This design was run with a modified .lib file in place of the original IHP SG13G2 PDK's. Gate delays, capacitances and power were changed (see the excerpt below), so these are not the results of the original IHP SG13G2. The PDK's .lef, .gds and wire RC files are unchanged.

==> src/rtl/counter_sequence_monitor.sv <==
`default_nettype none
// +--------------------------------------------------------------------------+
// | counter_sequence_monitor: checks a 4-bit up count for +1 mod 16 steps,   |
// | reporting lock, wrap and sequence-error status with saturating tallies.  |
// | Revision: 1.0                                                            |
// +--------------------------------------------------------------------------+
module counter_sequence_monitor #(
   parameter int LOCK_COUNT = 2,
   parameter int WRAP_W     = 8,
   parameter int ERR_W      = 4,
   parameter int ALLOW_HOLD = 0
) (
   input  logic              Clk,
   input  logic              rst,
   input  logic              Q0,
   input  logic              Q1,
   input  logic              Q2,
   input  logic              Q3,
   output logic [3:0]        count_val,
   output logic              locked,
   output logic              tc_pulse,
   output logic              err_pulse,
   output logic              fault_sticky,
   output logic [WRAP_W-1:0] wrap_cnt,
   output logic [ERR_W-1:0]  err_cnt
);

   typedef enum logic [1:0] {
      ST_ACQUIRE = 2'd0,
      ST_LOCKING = 2'd1,
      ST_LOCKED  = 2'd2,
      ST_FAULT   = 2'd3
   } state_t;

   localparam logic [3:0] C_LOCK_COUNT = 4'(LOCK_COUNT);
   localparam bit         C_ALLOW_HOLD = (ALLOW_HOLD != 0);

   state_t            state_q, state_d;
   logic [3:0]        streak_q, streak_d;
   logic [3:0]        samp_q, samp_d;
   logic [3:0]        last_q, last_d;
   logic              vld_q, vld_d;
   logic              locked_q, locked_d;
   logic              tc_q, tc_d;
   logic              err_q, err_d;
   logic              fault_q, fault_d;
   logic [WRAP_W-1:0] wrap_q, wrap_d;
   logic [ERR_W-1:0]  errc_q, errc_d;

   logic [3:0]        w_delta;
   logic              w_is_inc;
   logic              w_is_hold;
   logic              w_legal;

   always_comb begin
      w_delta   = samp_q - last_q;
      w_is_inc  = (w_delta == 4'd1);
      w_is_hold = C_ALLOW_HOLD && (w_delta == 4'd0);
      w_legal   = w_is_inc || w_is_hold;

      state_d   = state_q;
      streak_d  = streak_q;
      samp_d    = {Q3, Q2, Q1, Q0};
      last_d    = samp_q;
      vld_d     = 1'b1;
      tc_d      = 1'b0;
      err_d     = 1'b0;
      fault_d   = fault_q;
      wrap_d    = wrap_q;
      errc_d    = errc_q;

      case (state_q)
         // samp holds reset junk until the first real sample has been taken
         ST_ACQUIRE: begin
            if (vld_q) begin
               state_d  = ST_LOCKING;
               streak_d = 4'd0;
            end
         end
         ST_LOCKING: begin
            if (w_is_inc) begin
               if (streak_q + 4'd1 == C_LOCK_COUNT) begin
                  state_d  = ST_LOCKED;
                  streak_d = 4'd0;
               end else begin
                  streak_d = streak_q + 4'd1;
               end
            end else if (!w_is_hold) begin
               streak_d = 4'd0;
            end
         end
         ST_LOCKED: begin
            if (w_legal) begin
               if (last_q == 4'd15 && samp_q == 4'd0) begin
                  tc_d = 1'b1;
                  if (wrap_q != {WRAP_W{1'b1}}) wrap_d = wrap_q + WRAP_W'(1);
               end
            end else begin
               err_d   = 1'b1;
               fault_d = 1'b1;
               state_d = ST_FAULT;
               if (errc_q != {ERR_W{1'b1}}) errc_d = errc_q + ERR_W'(1);
            end
         end
         ST_FAULT: begin
            state_d  = ST_LOCKING;
            streak_d = 4'd0;
         end
         default: begin
            state_d  = ST_ACQUIRE;
            streak_d = 4'd0;
         end
      endcase

      locked_d = (state_d == ST_LOCKED);
   end

   always_ff @(posedge Clk) begin
      if (rst) begin
         state_q  <= ST_ACQUIRE;
         streak_q <= 4'd0;
         samp_q   <= 4'd0;
         last_q   <= 4'd0;
         vld_q    <= 1'b0;
         locked_q <= 1'b0;
         tc_q     <= 1'b0;
         err_q    <= 1'b0;
         fault_q  <= 1'b0;
         wrap_q   <= '0;
         errc_q   <= '0;
      end else begin
         state_q  <= state_d;
         streak_q <= streak_d;
         samp_q   <= samp_d;
         last_q   <= last_d;
         vld_q    <= vld_d;
         locked_q <= locked_d;
         tc_q     <= tc_d;
         err_q    <= err_d;
         fault_q  <= fault_d;
         wrap_q   <= wrap_d;
         errc_q   <= errc_d;
      end
   end

   assign count_val    = samp_q;
   assign locked       = locked_q;
   assign tc_pulse     = tc_q;
   assign err_pulse    = err_q;
   assign fault_sticky = fault_q;
   assign wrap_cnt     = wrap_q;
   assign err_cnt      = errc_q;

endmodule
`default_nettype wire

==> config.mk <==
export PLATFORM = ihp-sg13g2
export DESIGN_NAME = counter_sequence_monitor
export DESIGN_NICKNAME = d
export VERILOG_FILES = /design/src/rtl/counter_sequence_monitor.sv
export SDC_FILE = /design/constraint.sdc
export NUM_CORES = 1
export LEC_CHECK = 0
export ABC_AREA = 1
export BUFFER_PORTS_ARGS = -buffer_cell sg13g2_buf_2
export CAP_MARGIN = 0
export CORE_ASPECT_RATIO = 1.2
export CORE_MARGIN = 20
export CORE_UTILIZATION = 30
export DETAILED_ROUTE_END_ITERATION = 12
export GPL_TIMING_DRIVEN = 1
export LIB_FILES = /design/modified/sg13g2_stdcell_typ_1p20V_25C.lib
export PLACE_DENSITY_LB_ADDON = 0.15
export REMOVE_ABC_BUFFERS = 1
export SETUP_SLACK_MARGIN = 0.02
export SYNTH_ARGS = -nofsm -noshare
export SYNTH_HDL_FRONTEND = slang
export SYNTH_SLANG_ARGS = --single-unit
==> constraint.sdc <==
create_clock -name Clk -period 1.32 [get_ports Clk]
set_input_delay 0.198 -clock Clk [delete_from_list [all_inputs] [get_ports Clk]]
set_output_delay 0.198 -clock Clk [all_outputs]
set_load 0.05 [all_outputs]
==> ihp-sg13g2_excerpts/config.mk <==
# Some lines of ihp-sg13g2/config.mk
# The design's config.mk overrides what is set with ?=.
export DONT_USE_CELLS += \
sg13g2_lgcp_1 \
sg13g2_sighold \
sg13g2_slgcp_1 \
sg13g2_dfrbp_2
export IO_PLACER_V ?= Metal2
export IO_PLACER_H ?= Metal3
export CORE_MARGIN ?= 17.5
export PLACE_DENSITY ?= 0.65
export MIN_ROUTING_LAYER    ?= Metal2
export MAX_ROUTING_LAYER    ?= Metal5
==> ihp-sg13g2_excerpts/tech.lef <==
# Some lines of ihp-sg13g2/lef/sg13g2_tech.lef
LAYER Metal2
  TYPE ROUTING ;
  DIRECTION VERTICAL ;
  PITCH 0.48 ;
  WIDTH 0.20 ;
END Metal2
LAYER Metal3
  TYPE ROUTING ;
  DIRECTION HORIZONTAL ;
  PITCH 0.42 ;
  WIDTH 0.20 ;
END Metal3
LAYER Metal4
  TYPE ROUTING ;
  DIRECTION VERTICAL ;
  PITCH 0.48 ;
  WIDTH 0.20 ;
END Metal4
LAYER Metal5
  TYPE ROUTING ;
  DIRECTION HORIZONTAL ;
  PITCH 0.42 ;
  WIDTH 0.20 ;
END Metal5
# Some lines of ihp-sg13g2/lef/sg13g2_stdcell.lef
SITE CoreSite
  CLASS CORE ;
  SIZE 0.48 BY 3.78 ;
END CoreSite
==> ihp-sg13g2_excerpts/setRC.tcl <==
# Some lines of ihp-sg13g2/setRC.tcl
# Resistance in kohm and capacitance in pF, per um of wire. Final timing uses extracted values instead.
set_layer_rc -layer Metal2 -resistance 2.53519E-03 -capacitance 1.69121E-04
set_layer_rc -layer Metal3 -resistance 1.54329E-03 -capacitance 1.82832E-04
set_layer_rc -layer Metal4 -resistance 6.31424E-04 -capacitance 1.66454E-04
set_layer_rc -layer Metal5 -resistance 6.84051E-04 -capacitance 8.57431E-05
set_wire_rc -signal -resistance 2.07259E-03 -capacitance 1.73072E-04
set_wire_rc -clock -resistance 2.48603E-03 -capacitance 1.44812E-04
==> ihp-sg13g2_excerpts/modified/cells.lib <==
/* modified .lib (not the original values) */
/* An excerpt, not the whole library; the values are the modified ones that the flow read. Cells:
   for some kinds of gate, the type with the most total area after synthesis. It also covers part of
   the worst setup path after synthesis. Some of that path's arcs have their delay table, with only
   the index points near the path's slews and loads. Further tables are examples, with their first
   few index points only. Everything else is left out. */
/* /design/modified/sg13g2_stdcell_typ_1p20V_25C.lib (modified) */
library (sg13g2_stdcell_typ_1p20V_25C) {
  delay_model : table_lookup;
  capacitive_load_unit (1,pf);
  leakage_power_unit : "1pW";
  time_unit : "1ns";
  voltage_unit : "1V";
  input_threshold_pct_fall : 50;
  input_threshold_pct_rise : 50;
  nom_voltage : 1.2;
  output_threshold_pct_fall : 50;
  output_threshold_pct_rise : 50;
  slew_lower_threshold_pct_fall : 20;
  slew_lower_threshold_pct_rise : 20;
  slew_upper_threshold_pct_fall : 80;
  slew_upper_threshold_pct_rise : 80;
  power_lut_template (POWER_7x7ds1) {
    variable_1 : input_transition_time;
    variable_2 : total_output_net_capacitance;
  }
  lu_table_template (TIMING_DELAY_7x7ds1) {
    variable_1 : input_net_transition;
    variable_2 : total_output_net_capacitance;
  }
  power_lut_template (passive_POWER_7x1ds1) {
    variable_1 : input_transition_time;
  }
  cell (sg13g2_a21oi_1) {
    area : 9.072;
    cell_leakage_power : 132.793;
    pin (Y) {
      direction : "output";
      function : "!((A1*A2)+B1)";
      max_capacitance : 0.3;
      timing () {
        related_pin : "A1";
        timing_sense : negative_unate;
        timing_type : combinational;
        cell_rise (TIMING_DELAY_7x7ds1) {
          index_1 ("0.0186, 0.0966, 0.174");
          index_2 ("0.001, 0.0234");
          values ( \
            "0.0295534, 0.112583", \
            "0.0457681, 0.133032", \
            "0.0546441, 0.150225" \
          );
        }
      }
      internal_power () {
        related_pin : "B1";
        rise_power (POWER_7x7ds1) {
          index_1 ("0.0186, 0.0966");
          index_2 ("0.001, 0.0234, 0.039");
          values ( \
            "0.00224888, 0.00269757, 0.00265618", \
            "0.00218927, 0.00244801, 0.00249617" \
          );
        }
      }
    }
    pin (A1) {
      direction : "input";
      capacitance : 0.00443046;
    }
    pin (A2) {
      direction : "input";
      capacitance : 0.00448275;
    }
    pin (B1) {
      direction : "input";
      capacitance : 0.00423109;
    }
  }
  cell (sg13g2_and2_1) {
    area : 9.072;
    cell_leakage_power : 242.194;
    pin (X) {
      direction : "output";
      function : "(A*B)";
      max_capacitance : 0.3;
      timing () {
        related_pin : "A";
        timing_sense : positive_unate;
        timing_type : combinational;
        cell_rise (TIMING_DELAY_7x7ds1) {
          index_1 ("0.0186, 0.0966, 0.174");
          index_2 ("0.001, 0.0234");
          values ( \
            "0.0430934, 0.0878033", \
            "0.0640167, 0.109359", \
            "0.0777472, 0.123627" \
          );
        }
      }
    }
    pin (A) {
      direction : "input";
      capacitance : 0.0032799;
    }
    pin (B) {
      direction : "input";
      capacitance : 0.00327159;
    }
  }
  cell (sg13g2_buf_1) {
    area : 7.2576;
    cell_leakage_power : 172.095;
    pin (X) {
      direction : "output";
      function : "A";
      max_capacitance : 0.3;
      timing () {
        related_pin : "A";
        timing_sense : positive_unate;
        timing_type : combinational;
        cell_rise (TIMING_DELAY_7x7ds1) {
          index_1 ("0.0186, 0.0966");
          index_2 ("0.001, 0.0234, 0.039");
          values ( \
            "0.0482099, 0.111856, 0.154124", \
            "0.0804851, 0.144751, 0.187089" \
          );
        }
      }
    }
    pin (A) {
      direction : "input";
      capacitance : 0.00271607;
    }
  }
  cell (sg13g2_dfrbpq_1) {
    area : 48.9888;
    cell_leakage_power : 837.246;
    pin (Q) {
      direction : "output";
      function : "IQ";
      max_capacitance : 0.3;
      timing () {
        related_pin : "CLK";
        timing_sense : non_unate;
        timing_type : rising_edge;
        cell_rise (TIMING_DELAY_7x7ds1) {
          index_1 ("0.0186, 0.0966, 0.174");
          index_2 ("0.0648, 0.108");
          values ( \
            "0.316537, 0.428907", \
            "0.352167, 0.464611", \
            "0.376162, 0.488571" \
          );
        }
      }
    }
    pin (CLK) {
      direction : "input";
      capacitance : 0.00315744;
      internal_power () {
        rise_power (passive_POWER_7x1ds1) {
          index_1 ("0.0186, 0.0966, 0.174");
          values ( \
            "0.00994212, 0.00959445, 0.00961821" \
          );
        }
      }
    }
    pin (D) {
      direction : "input";
      capacitance : 0.00161837;
    }
    pin (RESET_B) {
      direction : "input";
      capacitance : 0.00579879;
    }
    ff (IQ,IQN) {
      clear : "RESET_B'";
      clocked_on : "CLK";
      next_state : "D";
    }
  }
  cell (sg13g2_inv_1) {
    area : 5.4432;
    cell_leakage_power : 71.1936;
    pin (Y) {
      direction : "output";
      function : "!(A)";
      max_capacitance : 0.3;
      timing () {
        related_pin : "A";
        timing_sense : negative_unate;
        timing_type : combinational;
        cell_rise (TIMING_DELAY_7x7ds1) {
          index_1 ("0.0186, 0.0966");
          index_2 ("0.001, 0.0234, 0.039");
          values ( \
            "0.020976, 0.0865948, 0.1307", \
            "0.0406301, 0.129927, 0.175789" \
          );
        }
      }
    }
    pin (A) {
      direction : "input";
      capacitance : 0.00398576;
    }
  }
  cell (sg13g2_nand2_1) {
    area : 7.2576;
    cell_leakage_power : 103.994;
    pin (Y) {
      direction : "output";
      function : "!(A*B)";
      max_capacitance : 0.3;
    }
    pin (A) {
      direction : "input";
      capacitance : 0.00424232;
    }
    pin (B) {
      direction : "input";
      capacitance : 0.00437784;
    }
  }
  cell (sg13g2_nand2_2) {
    area : 10.8864;
    pin (Y) {
      direction : "output";
      function : "!(A*B)";
      max_capacitance : 0.6;
      timing () {
        related_pin : "A";
        timing_sense : negative_unate;
        timing_type : combinational;
        cell_fall (TIMING_DELAY_7x7ds1) {
          index_1 ("0.0186, 0.0966, 0.174");
          index_2 ("0.001, 0.0468, 0.078");
          values ( \
            "0.0280366, 0.129772, 0.196935", \
            "0.0491508, 0.171584, 0.239563", \
            "0.061064, 0.207901, 0.280051" \
          );
        }
      }
    }
    pin (A) {
      direction : "input";
      capacitance : 0.00821968;
    }
    pin (B) {
      direction : "input";
      capacitance : 0.0083983;
    }
  }
  cell (sg13g2_nor2_1) {
    area : 7.2576;
    cell_leakage_power : 114.434;
    pin (Y) {
      direction : "output";
      function : "!(A+B)";
      max_capacitance : 0.3;
      internal_power () {
        related_pin : "B";
        rise_power (POWER_7x7ds1) {
          index_1 ("0.0186, 0.0966, 0.174");
          index_2 ("0.001, 0.0234, 0.039");
          values ( \
            "0.00182498, 0.00216632, 0.00216837", \
            "0.00175682, 0.00195938, 0.0019884", \
            "0.00188272, 0.00194131, 0.00195686" \
          );
        }
      }
    }
    pin (A) {
      direction : "input";
      capacitance : 0.00431777;
    }
    pin (B) {
      direction : "input";
      capacitance : 0.00414507;
    }
  }
  cell (sg13g2_nor2b_2) {
    area : 12.7008;
    pin (Y) {
      direction : "output";
      function : "!(A+!B_N)";
      max_capacitance : 0.6;
      timing () {
        related_pin : "A";
        timing_sense : negative_unate;
        timing_type : combinational;
        cell_rise (TIMING_DELAY_7x7ds1) {
          index_1 ("0.0186, 0.0966, 0.174, 0.3294");
          index_2 ("0.001, 0.0468");
          values ( \
            "0.0205837, 0.111835", \
            "0.0343746, 0.135503", \
            "0.0413411, 0.158001", \
            "0.0510214, 0.196755" \
          );
        }
      }
    }
    pin (A) {
      direction : "input";
      capacitance : 0.00805374;
    }
    pin (B_N) {
      direction : "input";
      capacitance : 0.00380627;
    }
  }
  cell (sg13g2_tiehi) {
    area : 7.2576;
    cell_leakage_power : 98.1317;
    pin (L_HI) {
      direction : "output";
      function : "1";
    }
  }
  cell (sg13g2_xnor2_1) {
    area : 14.5152;
    cell_leakage_power : 309.68;
    pin (Y) {
      direction : "output";
      function : "!(A^B)";
      max_capacitance : 0.3;
      timing () {
        related_pin : "A";
        timing_sense : non_unate;
        timing_type : combinational;
        cell_rise (TIMING_DELAY_7x7ds1) {
          index_1 ("0.0186, 0.0966");
          index_2 ("0.001, 0.0234");
          values ( \
            "0.0462367, 0.158453", \
            "0.0696471, 0.185796" \
          );
        }
      }
    }
    pin (A) {
      direction : "input";
      capacitance : 0.00545314;
    }
    pin (B) {
      direction : "input";
      capacitance : 0.00493566;
    }
  }
}
(results with the modified .lib)
Cells and area after synthesis, for the excerpt's cell types --
Cells by type:
- dfrbpq_1 | count 31, area 1518.7 µm²
- nor2_1 | count 40, area 290.3 µm²
- a21oi_1 | count 21, area 190.5 µm²
- xnor2_1 | count 8, area 116.1 µm²
- inv_1 | count 19, area 103.4 µm²
- nand2_1 | count 9, area 65.3 µm²
- and2_1 | count 5, area 45.4 µm²
- nand2_2 | count 3, area 32.7 µm²
- nor2b_2 | count 2, area 25.4 µm²
- buf_1 | count 3, area 21.8 µm²
- tiehi | count 1, area 7.3 µm²
- types not in the excerpt (8) | count 31, area 317.5 µm²
- all cells | count 173, area 2734.3 µm²

Slew, load and delay along the worst setup path after synthesis --
No wires, ideal clock.
Start of the path: path kind register -> register, clock arrival at the launching flip-flop 0.0000 ns
Arcs:
- dfrbpq_1 | pins CLK to Q, transitions rise to rise, slew at the input 0.0000 ns, output load 0.0696 pF, cell delay 0.3204 ns, arrival at the output 0.3204 ns
- nand3_1 | pins C to Y, transitions rise to fall, slew at the input 0.2708 ns, output load 0.0127 pF, cell delay 0.2023 ns, arrival at the output 0.5227 ns
- nor2b_2 | pins A to Y, transitions fall to rise, slew at the input 0.1658 ns, output load 0.0133 pF, cell delay 0.0715 ns, arrival at the output 0.5942 ns
- nand2_2 | pins A to Y, transitions rise to fall, slew at the input 0.0632 ns, output load 0.0128 pF, cell delay 0.0692 ns, arrival at the output 0.6635 ns
- nor2b_2 | pins A to Y, transitions fall to rise, slew at the input 0.0790 ns, output load 0.0134 pF, cell delay 0.0580 ns, arrival at the output 0.7215 ns
- nand3_1 | pins A to Y, transitions rise to fall, slew at the input 0.0548 ns, output load 0.0114 pF, cell delay 0.1225 ns, arrival at the output 0.8440 ns
- nand2_2 | pins A to Y, transitions fall to rise, slew at the input 0.1432 ns, output load 0.0436 pF, cell delay 0.1436 ns, arrival at the output 0.9875 ns
- nand2_2 | pins A to Y, transitions rise to fall, slew at the input 0.1177 ns, output load 0.0045 pF, cell delay 0.0622 ns, arrival at the output 1.0497 ns
- a21oi_1 | pins A1 to Y, transitions fall to rise, slew at the input 0.0550 ns, output load 0.0016 pF, cell delay 0.0394 ns, arrival at the output 1.0891 ns
End of the path: arrival time 1.0891 ns, data required time 1.2059 ns, path slack 0.1168 ns

(results with the modified .lib)
==> results.cfg <==
[run_status]
status = completed

[place]
preCtsSetupSlack_ns = 0.158
placed_cells = 230
dpl.hpwl_um = 3140
placed_cell_area_mm2 = 0.00320
place.gp.congestion = 0.472
io_buffers = 25

[grt]
antenna_found_initial = 0
grt_max_degree = 9
grt_pass1_vias = 1166
globalRouteOverflowTotal = 0
grt_pass1_wl_um = 6880
grt_usage = 0.0354

[yosys]
syn-instance-count = 173
synth_area_leaders = dfrbpq_1, nor2_1, a21oi_1, xnor2_1, inv_1
synth_ff_type = dfrbpq_1
ys_ff_latch = 31
synth_warnings = 1
synth_top_area_share = 0.555
yosysTopAreaCell = dfrbpq_1
synth_seq_area_share = 0.555
synth_area_mm2 = 0.00273
synth_area_per_cell_um2 = 15.8
synth_cell_types = 19

[sta]
setup-violations-final = 0
drv_fanout = 0
slew_headroom = 0.917
worst_pin_slew_ns = 0.208
setup_tns_ns = 0
drv_slew = 0
max_freq_ghz = 0.866
finClkSkew_ns = 0.00377
hold_viol_final = 0
finalCritPeriodShare = 0.875
setup_slack_ns = 0.165
period_needed_ns = 1.15
rsz0062_at_grt = false
whs_ns = 0.0989

[floorplanning]
initial_utilization = 0.320
die_w_um = 127
taps = 0
dieArea_mm2 = 0.0184
core_mm2 = 0.00854
rows = 26
pin_count = 26
chipHeight_um = 145

[layout]
seqCellArea_mm2 = 0.00152
finalNonFillerCells = 240
syn_to_final_growth_pct = 22.0
multiInputGateArea_mm2 = 0.00108
n_antenna_cell = 0
fillers = 574
drive_above_1_share = 0.179
layout.nets = 247
final_cell_area_mm2 = 0.00333

[critical_path]
critPathKind = reg -> reg
worst-r2r-cell-count = 10
start_kind = flip-flop
worstPathRequired_ns = 1.44
crit_fanout = 8
r2r_end = wrap_cnt[3]
reg2reg_slack_ns = 0.17
crit_arrival_ns = 1.27
r2r_start = wrap_cnt[1]
crit_end = wrap_cnt[3]
worstSetupStartpoint = wrap_cnt[1]
endpoint_kind = flip-flop

[route]
metal3WireLength_um = 1780
route.metal4.wl_um = 11
ant_nets = 0
via_per_inst = 4.67
drc = 0
highest_layer = Metal4
wl_per_cell_um = 17.1
drtIter0Drc = 20
vias = 1120
drt-metal2-wl_um = 2300
drt_pre_antenna_iters = 4
drt_wl_total_um = 4090

[power]
p_leak_nw = 554
peakVddDrop_v = 0.00191
powerDensity_mw_per_mm2 = 513

[clock_tree]
postCtsSetupBuffers = 0
post_cts_resized = 0
cts_tree = built
cts.root.buffer_cell = buf_4
cts_hold_buffers = 0
clock_sinks = 31
cts_buffers = 9
clk_path_buf_depth = 2
clk_pin_slew_worst_paths_ns = 0.04
htreeDepth = 3
insertion_delay_ns = 0.22

[flow_run]
drv_cap = 0

[min_path]
hold_path_class = in -> reg
==> kinds of logic after synthesis <==
logic type,after synthesis,synth area share
buffers and inverters,23,0.0484
AND/OR/NAND/NOR,82,0.246
flip-flops,31,0.555
XOR/XNOR,12,0.0637
AO/OA/AOI/OAI,24,0.0843
other,1,0.00265
==> through the flow <==
step / util / total power [mW]
floorplan: - / 1.23
global placement: 0.374 / 1.26
detailed placement: 0.374 / 1.26
CTS: 0.391 / 1.74
global route: 0.391 / 1.79
finish: 0.391 / 1.71
==> layout make-up <==
type / instances / share of cell area
clock buffers: 10 / 0.0419
tie cells: 31 / 0.0675
inverters: 20 / 0.0332
flip-flops and latches: 31 / 0.455
repair buffers: 30 / 0.0794
multi-input cells: 118 / 0.323
==> flip-flops by register name (all words and copies together), names as in the netlist <==
signal and count:
tc_pulse 1, locked 1, err_cnt 4, count_val 4
fault_sticky 1, wrap_cnt 8, last_q 4, err_pulse 1
vld_q 1, state_q 2, streak_q 4
==> routing by layer <==
metal / track usage / vias to the layer above
Metal2: 0.0917 / 440
Metal5: 0 / -
Metal1: - / 676
Metal4: 0 / 0
Metal3: 0.0539 / 4
==> power breakdown <==
part | switching (mW) | internal, mW
logic | 0.0578 | 0.0225
clock network | 0.240 | 0.224
registers | 0.00873 | 1.16
==> how the worst min path moves through the flow <==
| stage | start | endpoint | depth (start not counted) |
|---|---|---|---|
| 6_report | Q0 | count_val[0] | 2 |
| 3_5_place_dp | err_cnt[3] | err_cnt[3] | 2 |
| 3_3_place_gp | err_cnt[3] | err_cnt[3] | 2 |
| 4_1_cts | Q0 | count_val[0] | 2 |
| 2_1_floorplan | rst | err_cnt[1] | 1 |
| 5_1_grt | Q0 | count_val[0] | 2 |
==> placed cells by master, fill, tap and decap left out <==
cell type,instances
xnor2_1,8
a21o_1,2
xor2_1,4
buf_2,27
a21oi_2,1
nor2b_1,10
and2_1,5
nand3_1,6
nor3_1,5
tiehi,31
a21oi_1,21
nand2_2,3
nor4_1,2
inv_1,19
nand2_1,9
nor2_1,40
dfrbpq_1,31
buf_1,4
nor2b_2,2
inv_2,1
buf_4,9
==> synthesized netlist by cell type (4+ instances only) <==
cell type	number
inv_1	19
xor2_1	4
and2_1	5
nor3_1	5
nor2_1	40
nand3_1	6
dfrbpq_1	31
xnor2_1	8
nor2b_1	10
nand2_1	9
a21oi_1	21
==> critical path, stage by stage (launching register included) <==
cell and delay (ns):
dfrbpq_1 0.23, nand3_1 0.17, nor2b_2 0.07, nand2_2 0.08, nor2b_2 0.06, nand3_1 0.13, nand2_2 0.07, buf_2 0.14
nor2_1 0.04, a21oi_1 0.05, nor2_1 0.02
Note: power is estimated with default switching activity, not from simulation.
